**config.mk**
```make
export PLATFORM = asap7
export DESIGN_NAME = counter_chain_acc
export DESIGN_NICKNAME = d
export VERILOG_FILES = /design/src/rtl/counter_chain_acc.sv
export SDC_FILE = /design/constraint.sdc
export NUM_CORES = 1
export LEC_CHECK = 0
export BUFFER_PORTS_ARGS = -buffer_cell BUFx2_ASAP7_75t_R
export CAP_MARGIN = 15
export CORE_UTILIZATION = 49
export CORNER = TC
export DETAILED_ROUTE_END_ITERATION = 8
export GPL_TIMING_DRIVEN = 0
export PLACE_DENSITY = 0.72
export SYNTH_ARGS = -nofsm -noshare
export SYNTH_HDL_FRONTEND = slang
export SYNTH_SLANG_ARGS = --single-unit
```
**constraint.sdc**
```tcl
# times in ps, capacitances in fF
create_clock -name clk -period 520 [get_ports clk]
set_input_delay 26 -clock clk [delete_from_list [all_inputs] [get_ports clk]]
set_output_delay 26 -clock clk [all_outputs]
set_load 2 [all_outputs]
```
**src/rtl/counter_chain_acc.sv**
```systemverilog
// counter_chain_acc: (1,5)-counter / LOOKAHEAD8 carry-chain bit-heap reducer feeding a
// handshaked PASS/ACC/DUMP accumulator. Define COUNTER_CHAIN_SAT_EN for saturating adds.
module counter_chain_acc #(
   parameter int unsigned LENGTH = 3,
   parameter int unsigned ACC_W  = 32,
   parameter int unsigned CNT_W  = 8,
   parameter string       USETNM = "USET0"
) (
   input  logic                clk,
   input  logic                rst_n,
   input  logic                in_valid,
   output logic                in_ready,
   input  logic [1:0]          mode,
   input  logic                clr,
   input  logic [4:0]          C0,
   input  logic                C1,
   input  logic [4*LENGTH-1:0] CL0,
   input  logic [LENGTH-1:0]   CL1,
   output logic                out_valid,
   input  logic                out_ready,
   output logic [ACC_W-1:0]    out_data,
   output logic [CNT_W-1:0]    out_cnt,
   output logic                ovf
);
   localparam int unsigned SUM_W = 2*LENGTH + 3;
   localparam int unsigned NCOL  = LENGTH + 1;
   localparam int unsigned NOLA  = (NCOL + 3) / 4;

   typedef enum logic [1:0] {
      MODE_PASS = 2'b00,
      MODE_ACC  = 2'b01,
      MODE_DUMP = 2'b10,
      MODE_RSVD = 2'b11
   } mode_e;

   if (ACC_W < SUM_W) begin : g_acc_w_chk
      $error("counter_chain_acc: ACC_W (%0d) narrower than SUM_W (%0d)", ACC_W, SUM_W);
   end
   if (USETNM == "") begin : g_uset_chk
      $error("counter_chain_acc: USETNM must name a placement set");
   end

   // Column 0 is the tail (C0[3:0], C1); C0[4] enters as the chain carry-in.
   logic [NCOL-1:0][3:0] col_q;
   logic [NCOL-1:0]      col_d;
   logic [NCOL-1:0][2:0] col_val;
   logic [NCOL-1:0]      col_g;
   logic [NCOL-1:0]      col_p;
   logic [NCOL:0]        cy;
   logic [SUM_W-1:0]     sum_s;

   assign col_q = {CL0, C0[3:0]};
   assign col_d = {CL1, C1};
   assign cy[0] = C0[4];

   for (genvar k = 0; k < NCOL; k++) begin : g_col
      assign col_val[k] = 3'(col_q[k][0]) + 3'(col_q[k][1]) + 3'(col_q[k][2])
                        + 3'(col_q[k][3]) + {1'b0, col_d[k], 1'b0};
      assign col_g[k]   = col_val[k][2];
      assign col_p[k]   = (col_val[k] == 3'd3);
      assign sum_s[2*k +: 2] = col_val[k][1:0] + {1'b0, cy[k]};
   end
   assign sum_s[SUM_W-1] = cy[NCOL];

   // Each LOOKAHEAD8 covers four columns; every carry inside depends only on the block carry-in.
   for (genvar b = 0; b < NOLA; b++) begin : g_la8
      localparam int unsigned LO = 4*b;
      localparam int unsigned BW = ((NCOL - LO) < 4) ? (NCOL - LO) : 4;
      logic [BW-1:0] grp_g;
      logic [BW-1:0] grp_p;
      for (genvar j = 0; j < BW; j++) begin : g_pfx
         if (j == 0) begin : g_first
            assign grp_g[j] = col_g[LO];
            assign grp_p[j] = col_p[LO];
         end else begin : g_next
            assign grp_g[j] = col_g[LO+j] | (col_p[LO+j] & grp_g[j-1]);
            assign grp_p[j] = col_p[LO+j] & grp_p[j-1];
         end
         assign cy[LO+j+1] = grp_g[j] | (grp_p[j] & cy[LO]);
      end
   end

   logic             s1_valid;
   logic [SUM_W-1:0] s1_sum;
   mode_e            s1_mode;
   logic             adv;
   logic             accept;

   assign adv      = s1_valid & (~out_valid | out_ready);
   assign in_ready = ~s1_valid | adv;
   assign accept   = in_valid & in_ready;

   always_ff @(posedge clk or negedge rst_n) begin
      if (!rst_n) begin
         s1_valid <= 1'b0;
         s1_sum   <= '0;
         s1_mode  <= MODE_PASS;
      end else if (accept) begin
         s1_valid <= 1'b1;
         s1_sum   <= sum_s;
         s1_mode  <= mode_e'(mode);
      end else if (adv) begin
         s1_valid <= 1'b0;
      end
   end

   logic [ACC_W-1:0] acc;
   logic [CNT_W-1:0] acc_cnt;
   logic             dump_pend;
   logic [ACC_W-1:0] s1_ext;
   logic [ACC_W:0]   add_full;
   logic [ACC_W-1:0] add_res;
   logic             add_c;
   logic [CNT_W-1:0] cnt_next;
   logic             ovf_live;

   always_comb begin
      s1_ext   = ACC_W'(s1_sum);
      add_full = {1'b0, acc} + {1'b0, s1_ext};
      add_c    = add_full[ACC_W];
      add_res  = add_full[ACC_W-1:0];
`ifdef COUNTER_CHAIN_SAT_EN
      if (add_c) add_res = '1;
`endif
      cnt_next = (&acc_cnt) ? acc_cnt : acc_cnt + CNT_W'(1);
      // A DUMP's carry is shown on ovf for one cycle only.
      ovf_live = ovf & ~dump_pend;
   end

   always_ff @(posedge clk or negedge rst_n) begin
      if (!rst_n) begin
         out_valid <= 1'b0;
         out_data  <= '0;
         out_cnt   <= '0;
         acc       <= '0;
         acc_cnt   <= '0;
         ovf       <= 1'b0;
         dump_pend <= 1'b0;
      end else begin
         dump_pend <= 1'b0;
         ovf       <= clr ? 1'b0 : ovf_live;
         if (clr) begin
            acc     <= '0;
            acc_cnt <= '0;
         end
         if (out_ready) out_valid <= 1'b0;
         if (adv) begin
            case (s1_mode)
               MODE_ACC: begin
                  if (clr) begin
                     acc     <= s1_ext;
                     acc_cnt <= CNT_W'(1);
                  end else begin
                     acc     <= add_res;
                     acc_cnt <= cnt_next;
                     ovf     <= ovf_live | add_c;
                  end
               end
               MODE_DUMP: begin
                  out_valid <= 1'b1;
                  out_data  <= add_res;
                  out_cnt   <= cnt_next;
                  acc       <= '0;
                  acc_cnt   <= '0;
                  ovf       <= add_c;
                  dump_pend <= 1'b1;
               end
               default: begin
                  out_valid <= 1'b1;
                  out_data  <= s1_ext;
                  out_cnt   <= CNT_W'(1);
               end
            endcase
         end
      end
   end

endmodule

```
==> reports/metrics.yaml, run 1 <==
outcome: "finished, final reports clean"
vdd_ir_drop_max_v: 0.00217
area_growth_pct: 16.5
cap_violations: 0
power.density_mw_per_mm2: 6490
grt_pass1_vias: 6414
p_comb_share_pct: 52.6
finClkSkew_ps: 6.09
layout_common_cells: "BUFx2 (125), DFFASRHQNx1 (95), TIEHIx1 (95)"
synth-xor-area-share_pct: 5.77
clk_pin_slew_ps: 30
grt_start_max_net_pins: 45
first_pass_iters: 4
p_sw_uw: 311
netlist_area_sq_um: 94.6
htreeDepth: 3
dp_hpwl_mm: 1.51
rsz0062_at_grt: "no"
synth_cells: 683
clkPwrFrac_pct: 17.1
tightestPinTransition_ps: 109
crit_path_max_incr_delay_ps: 59
synth-compound-area-share_pct: 25.7
track_usage_pct: 10.0
cts_setup_buffers: 0
clk_latency_ps: 68
end_kind: "flip-flop"
cts_tree: "done"
dr.first_iter.drc_count: 165
final.period_utilization_pct: 79.8
final_common_cell: "BUFx2"
dieArea_sq_um: 253
overflow: 0
synth_fa_ha_area_share_pct: 2.36
final_core_util_pct: 57.9
hold_path.class: "in -> reg"
clk_path_buf_depth: 2
internal_power_uw: 404
cp.required_ps: 567
critPathArrivalTime_ps: 462
synth_comb_area_leader: "compound AO/OA/AOI/OAI gates"
finalHoldViolCount: 0
vias: 7098
finalSetupTns_ps: 0
synthArstFlopShare_pct: 100
sw_frac_of_total_pct: 43.5
via_per_inst: 7.25
setup_viol: 0
detail-route-antenna-nets: 0
cpMostUsedCell: "BUFx2"
root_buffer: "BUFx4"
drv_slew: 0
gp_congestion: 0.584
max_slew_margin_pct: 66.0
synthFlopType: "DFFASRHQNx1"
antenna_cells: 0
cp_top_family: "simple AND/OR/NAND/NOR gates"
crit_slowest_cell: "DFFASRHQNx1"
crit_buf_inv: 2
synth_cell_types: 39
die_x_um: 15.9
cts_buffers: 9
critical_path.cell_chain: "BUFx2, NOR2x1, FAx1, MAJx2, OA211x2, OR4x1, AO21x1, BUFx2, OR3x1, AOI22x1"
initial_core_util_pct: 49.7
port_buffers: 69
path_max_fanout: 10
synth-simple-area-share_pct: 19.2
drive_above_1_share_pct: 31.5
pin_count: 71
wl_per_cell_um: 2.09
die_h_um: 15.9
min_period_ps: 415
cp-start-kind: "flip-flop"
finalNetCount: 909
power_leakage_uw: 0.0779
numClockSinks: 95
synth.yosys.seq_area_share_pct: 38.1
syn_avg_cell_area_sq_um: 0.138
grt_pass1_wl_mm: 3.22
seqPwrFrac_pct: 30.3
yosys_warnings: 1
wirelength_mm: 2.04
ys_seq_elements: 95
crit_type: "reg -> reg"
num_rows: 51
fmax_ghz: 2.41
drc: 0
core_area_sq_um: 190
-- metal layers --
| metal | part of all wire (%) | wire length (um) | GRT usage (%) | up-vias |
|---|---|---|---|---|
| M7 | 0 | 0 | 0 | - |
| M6 | 0 | 0 | 0 | 0 |
| M5 | 2.3 | 47 | 2.24 | 0 |
| M4 | 10 | 211 | 2.12 | 51 |
| M3 | 52 | 1060 | 21.4 | 435 |
| M2 | 35 | 721 | 22.9 | 3965 |
| M1 | - | - | - | 2647 |
-- power by group through the flow --
stage	clock, uW	combinational, uW	sequential [uW]
5_1_grt	129	394	218
3_3_place_gp	0	369	221
6_report	122	376	216
2_1_floorplan	0	310	219
4_1_cts	123	375	216
3_5_place_dp	0	372	221
-- Yosys cell counts (8+ instances only) --
cell type    count  share of area, %
XOR2x2          11               1.9
AO31x2           8               2.0
OR2x2           11               1.0
OA211x2          8              0.99
XNOR2x2         23               3.9
BUFx2           42               3.2
NAND2x1         25               2.3
INVx1           94               4.3
FAx1             9               1.9
OAI21x1         24               3.0
NOR2x1          36               3.3
BUFx3            8              0.74
AO21x1          46               4.3
DFFASRHQNx1     95                38
OA21x2          26               2.8
OAI22x1         15               2.3
OR3x1           41               3.8
AOI21x1          9               1.1
AND3x1          16               1.5
AND2x2          22               2.0
AOI22x1         12               1.9
AO32x1          30               3.7
OR4x1           21               2.3
-- worst paths after layout --
| check | start | endpoint | slack, ps | cells past startpoint |
|---|---|---|---|---|
| worst min register to register | out_data[10]$_DFFE_PN0P_ | out_data[10]$_DFFE_PN0P_ | 56 | 1 |
| worst max-delay path | s1_sum[0]$_DFFE_PN0P_ | acc[24]$_DFF_PN0_ | 105 | 10 |
| worst max register to register | s1_sum[0]$_DFFE_PN0P_ | acc[24]$_DFF_PN0_ | 105 | 10 |
| max in group asynchronous | rst_n | s1_mode[0]$_DFFE_PN0P_ | 475 | 4 |
| min in group asynchronous | rst_n | out_data[14]$_DFFE_PN0P_ | 5 | 4 |
| worst min-delay path | CL1[2] | s1_sum[7]$_DFFE_PN0P_ | 4 | 4 |
-- repair_timing --
item | in CTS | in global routing
hold buffers | 11 | 2
gates resized for setup | 0 | 0
hold endpoints to repair | 101 | 2
setup endpoints to repair | 0 | 0
-- state kept, by name (all words and copies together) (netlist names), 2 cells and up --
name / flops
acc: 32
out_data: 32
s1_sum: 9
acc_cnt: 8
out_cnt: 8
s1_mode: 2
-- area by class of cell --
cell class,instances,area (sq um)
fill,1048,80.2
multi-input combinational,439,50.1
sequential,95,36.0
timing repair buffer,84,6.87
buffer,54,4.32
tie,95,4.16
inverter,94,4.11
tap,102,2.97
clock buffer,12,1.24
clock inverter,4,0.365
-- worst min-delay path: stages --
cell and delay, ps:
BUFx2 16, XNOR2x2 22, NAND2x1 7, OA21x2 15
-- cell families after synthesis --
family                     count (synthesis)
adders and majority gates                 12
buffers and inverters                    148
DFF                                       95
xor gates and xnor gates                  34
AOI/OAI and AO/OA                        199
and+or+nand+nor                          194
other                                      1
-- per-stage QoR --
step / hold WS (ps) / instance area, sq um / instances / setup slack, ps / power, uW
2_1_floorplan: 4.84 / 98.7 / 777 / 105 / 528
3_3_place_gp: 54.0 / 107 / 948 / 72.2 / 590
3_5_place_dp: 27.8 / 108 / 950 / 67.9 / 594
4_1_cts: 1.16 / 110 / 977 / 109 / 715
5_1_grt: 0.0203 / 110 / 979 / 93.0 / 741
6_report: 4.22 / 110 / 979 / 105 / 714
(Power assumes the default switching activity.)
==> run 2, diff against run 1 <==
ABC_AREA = 1   (was not set)
PLACE_DENSITY = 0.75   (was 0.72)
clock period = 360 ps   (was 520 ps; I/O delays follow)
==> run 2 against run 1 <==
Synthesized cell count decreased by 5.3%. Routed wire length fell by 16%. Die area shrank 4.1%. Critical path depth rose by 1. Utilization is 1.6 points higher. Maximum frequency is 21% higher. Area after synthesis down 4.7%. Clock skew is 0.21 ps higher. Power up 22%. Largest power group unchanged. Highest routed layer unchanged.
==> reports/metrics.yaml, run 2 <==
rsz0062_at_grt: "no"
final.period_utilization_pct: 95.2
finalSetupTns_ps: 0
num_rows: 49
drive_above_1_share_pct: 25.7
cp.required_ps: 409
detail-route-antenna-nets: 0
cp-start-kind: "flip-flop"
finClkSkew_ps: 6.30
yosysTopAreaCellShare_pct: 39.9
wl_per_cell_um: 1.81
hold_path.class: "in -> reg"
min_period_ps: 343
dieArea_sq_um: 242
synth.yosys.seq_area_share_pct: 39.9
htreeDepth: 3
synth_cells: 647
final_common_cell: "INVx1"
largestRegisters: "acc (32), out_data (32), s1_sum (9)"
core_area_sq_um: 179
initial_core_util_pct: 50.5
vdd_ir_drop_max_v: 0.00245
antenna_cells: 0
syn_avg_cell_area_sq_um: 0.139
max_slew_margin_pct: 63.2
finalHoldViolCount: 0
die_h_um: 15.6
cap_violations: 0
area_growth_pct: 17.7
path_max_fanout: 4
cts_tree: "done"
port_buffers: 69
synthTopCellsByCount: "INVx1 (110), DFFASRHQNx1 (95), NAND2x1 (70), OAI21x1 (65), NOR2x1 (50)"
yosysMostFrequentCell: "INVx1"
first_pass_iters: 4
hold_buffers: 22
end_kind: "flip-flop"
placed_area_sq_um: 103
grt_pass1_vias: 5899
track_usage_pct: 9.01
fillers: 903
numClockSinks: 95
pin_count: 71
ys_seq_elements: 95
clk_latency_ps: 68
setup_viol: 0
critPathArrivalTime_ps: 392
cts_setup_buffers: 0
wirelength_mm: 1.71
vias: 6134
tightestPinTransition_ps: 118
fmax_ghz: 2.92
final_area_sq_um: 106
yosys-top-cells-area: "DFFASRHQNx1 (40%), OAI21x1 (8.4%), NAND2x1 (6.8%)"
overflow: 0
outcome: "finished, final reports clean"
finalNetCount: 882
synth_cell_types: 38
dp_hpwl_mm: 1.35
drc: 0
ctsResizeCount: 0
die_x_um: 15.6
drv_slew: 0
dr.first_iter.drc_count: 152
synthArstFlopShare_pct: 100
yosys_warnings: 1
via_per_inst: 6.48
clk_path_buf_depth: 2
grt_start_max_net_pins: 46
synthFlopType: "DFFASRHQNx1"
layout_common_cells: "INVx1 (110), BUFx2 (103), DFFASRHQNx1 (95), TIEHIx1 (95), NAND2x1 (70)"
clk_pin_slew_ps: 27
power.density_mw_per_mm2: 8200
grt_pass1_wl_mm: 2.86
cts_buffers: 9
gp_congestion: 0.585
root_buffer: "BUFx4"
synth_top_cell_by_area: "DFFASRHQNx1"
crit_type: "reg -> reg"
power_leakage_uw: 0.0738
netlist_area_sq_um: 90.1
## run 2: cell type report
class / instances / area, sq um / share of cell area, %
Buffer: 24 / 2.26 / 2.13
Clock buffer: 12 / 1.27 / 1.20
Clock inverter: 3 / 0.219 / 0.206
Inverter: 118 / 5.32 / 5.01
Multi-Input combinational cell: 409 / 46.5 / 43.8
Sequential cell: 95 / 36.0 / 33.9
Tap cell: 98 / 2.86 / 2.69
Tie cell: 95 / 4.16 / 3.92
Timing Repair Buffer: 93 / 7.52 / 7.09
## run 2: logic make-up after synthesis
| family | Yosys count | share of synthesized area (%) |
|---|---|---|
| and+or+nand+nor | 185 | 19.7 |
| AOI/OAI and AO/OA | 173 | 22.4 |
| buffers and inverters | 142 | 8.41 |
| DFF | 95 | 39.9 |
| xor gates and xnor gates | 41 | 7.31 |
| adders and majority gates | 10 | 2.18 |
| other | 1 | 0.0485 |
## run 2: routing by layer
layer	wire length (um)	global-route usage (%)	part of all wire (%)
M6	0	0	0
M5	37	2.35	2.2
M4	141	1.88	8.2
M7	0	0	0
M3	918	19.5	54
M2	616	20.0	36
## run 2: stage by stage
stage          worst slack (ps)  total power (uW)  hold WS, ps  utilization, %  cells
2_1_floorplan              36.6               631        -3.16               -    741
3_3_place_gp               8.05               696         48.6            57.2    908
3_5_place_dp              0.284               704         20.8            57.7    910
4_1_cts                    18.1               874        0.876            59.4    947
5_1_grt                    3.04               904        0.448            59.4    947
6_report                   17.4               871         3.40            59.4    947
## run 2: path summary, 6_finish.rpt
path	slack [ps]	start	depth (start not counted)	to
setup / recovery	17	s1_sum[1]$_DFFE_PN0P_	11	acc[28]$_DFF_PN0_
hold / removal	3	CL0[6]	4	s1_sum[4]$_DFFE_PN0P_
setup reg to reg	17	s1_sum[1]$_DFFE_PN0P_	11	acc[28]$_DFF_PN0_
hold reg to reg	56	out_data[15]$_DFFE_PN0P_	1	out_data[15]$_DFFE_PN0P_
max in group asynchronous	261	rst_n	6	acc_cnt[2]$_DFF_PN0_
min in group asynchronous	11	rst_n	5	acc[28]$_DFF_PN0_
## run 2: where the power goes
group          internal (uW)  switching [uW]  leakage (uW)
clock                   65.6             102       0.00175
combinational            173             239        0.0579
sequential               255            35.3        0.0142
total                    494             377        0.0738
## run 2: worst max-delay path: stages, from the launching register on
cell and delay, ps:
DFFASRHQNx1 80, INVx1 32, FAx1 23, INVx1 21
NAND2x1 14, AOI21x1 28, NAND3x1 26, AOI21x1 37
INVx2 17, OAI21x1 16, NAND2x1 15, OAI21x1 13
==> run 3, diff against run 2 <==
CORE_MARGIN = 2   (was not set)
==> run 3 against run 2 <==
Die area rose by 27%. Cell area barely moved. Largest power group unchanged. Combinational power barely moved. Critical path type unchanged. Sequential share of layout area barely moved.
==> reports/metrics.yaml, run 3 (synthesized netlist as in run 2, its figures left out) <==
antenna_cells: 0
final_area_sq_um: 106
outcome: "finished, final reports clean"
setup_ws_ps: 17.3
crit_type: "reg -> reg"
cp.required_ps: 408
fmax_ghz: 2.92
grt_use_m2_pct: 15.4
die_x_um: 17.6
detail-route-antenna-nets: 0
clk_pin_slew_ps: 27
root_buffer: "BUFx4"
finalNetCount: 881
gp_congestion: 0.584
max_slew_margin_pct: 64.0
reg2reg_to: "acc[24]$_DFF_PN0_"
numClockSinks: 95
initial_core_util_pct: 50.5
p_total_uw: 885
port_buffers: 69
gr-usage-m4_pct: 2.04
busiest_layer: "M3"
drive_above_1_share_pct: 25.7
finalHoldViolCount: 0
core_area_sq_um: 179
cp-startpoint: "s1_sum[1]$_DFFE_PN0P_"
clk_path_buf_depth: 2
hold_path.class: "in -> reg"
r2r-start: "s1_sum[1]$_DFFE_PN0P_"
multi_input_area_sq_um: 46.5
finalSetupTns_ps: 0
final.period_utilization_pct: 95.2
path_max_fanout: 4
area_growth_pct: 17.8
end_kind: "flip-flop"
clk_latency_ps: 66
vias: 6164
min_period_ps: 343
dr.first_iter.drc_count: 122
track_usage_pct: 7.30
reg2reg_depth: 11
route.m4.wl_um: 151
hold-worst-slack_ps: 2.61
rsz0062_at_grt: "no"
power_leakage_uw: 0.0739
vdd_ir_drop_max_v: 0.00257
cap_violations: 0
grt_start_max_net_pins: 40
die_h_um: 17.6
dp_hpwl_mm: 1.43
wl_m3_um: 948
drv_slew: 0
num_rows: 49
crit_end: "acc[24]$_DFF_PN0_"
largestRegisters: "acc (32), out_data (32), s1_sum (9)"
cts_tree: "done"
pin_count: 71
dieArea_sq_um: 308
via_per_inst: 6.51
power.density_mw_per_mm2: 8330
critPathArrivalTime_ps: 390
overflow: 0
wl_m2_um: 648
seqCellArea_sq_um: 36.0
wl_per_cell_um: 1.89
grt_pass1_wl_mm: 2.92
layout_common_cells: "INVx1 (110), BUFx2 (102), DFFASRHQNx1 (95), TIEHIx1 (95), NAND2x1 (70)"
grt.m3_usage_pct: 16.0
drc: 0
htreeDepth: 3
cts_buffers: 9
place_worst_setup_slack_ps: -4.47
tightestPinTransition_ps: 115
ctsResizeCount: 0
final_common_cell: "INVx1"
first_pass_iters: 2
setup_viol: 0
wirelength_mm: 1.79
grt_pass1_vias: 5939
r2r_slack_ps: 17
cp-start-kind: "flip-flop"
fillers: 920
finClkSkew_ps: 4.90
placed_area_sq_um: 103
-- run 3: critical path: stages (launching register included) --
cell and delay, ps:
DFFASRHQNx1 81, INVx1 32, FAx1 23, INVx1 20
NAND2x1 13, AOI21x1 27, NAND3x1 26, AOI21x1 37
INVx2 17, OAI21x1 16, NAND2x1 15, OAI21x1 14
-- run 3: repair_timing --
action	in CTS	in global routing
hold endpoints to repair	36	0
setup buffers	0	0
hold buffers	21	0
-- run 3: metrics by stage --
| stage | utilization (%) | cells |
|---|---|---|
| after floorplan | - | 741 |
| after global placement | 57.2 | 908 |
| after detailed placement | 57.6 | 910 |
| after CTS | 59.5 | 947 |
| after global routing | 59.5 | 947 |
| final | 59.5 | 947 |
-- run 3: worst min-delay path by stage --
stage / start / end / slack (ps) / cells past startpoint
4_1_cts: in_valid / s1_mode[1]$_DFFE_PN0P_ / 0.4 / 4
3_3_place_gp: CL1[2] / s1_sum[8]$_DFFE_PN0P_ / 49 / 3
6_report: in_valid / s1_mode[0]$_DFFE_PN0P_ / 3 / 4
2_1_floorplan: rst_n / acc[0]$_DFF_PN0_ / -3 / 0
5_1_grt: in_valid / s1_mode[0]$_DFFE_PN0P_ / 0.04 / 4
3_5_place_dp: rst_n / out_data[28]$_DFFE_PN0P_ / 30 / 1
-- run 3: per-layer routing --
metal,vias to the layer above,part of all wire (%)
M1,2350,-
M2,3459,36
M3,315,53
M4,40,8.4
M5,0,2.2
M6,0,0
M7,-,0
-- run 3: report_power, final --
group	switching (uW)	internal, uW
Sequential	34.2	255
Clock	102	80.7
Combinational	240	172
Total	377	508
-- run 3: area by class of cell --
| class | count | share of cell area (%) |
|---|---|---|
| Clock inverter | 2 | 0.151 |
| Clock buffer | 14 | 1.50 |
| Tap cell | 98 | 2.69 |
| Inverter | 118 | 5.01 |
| Timing Repair Buffer | 92 | 6.91 |
| Multi-Input combinational cell | 409 | 43.8 |
| Tie cell | 95 | 3.91 |
| Sequential cell | 95 | 33.9 |
| Buffer | 24 | 2.13 |
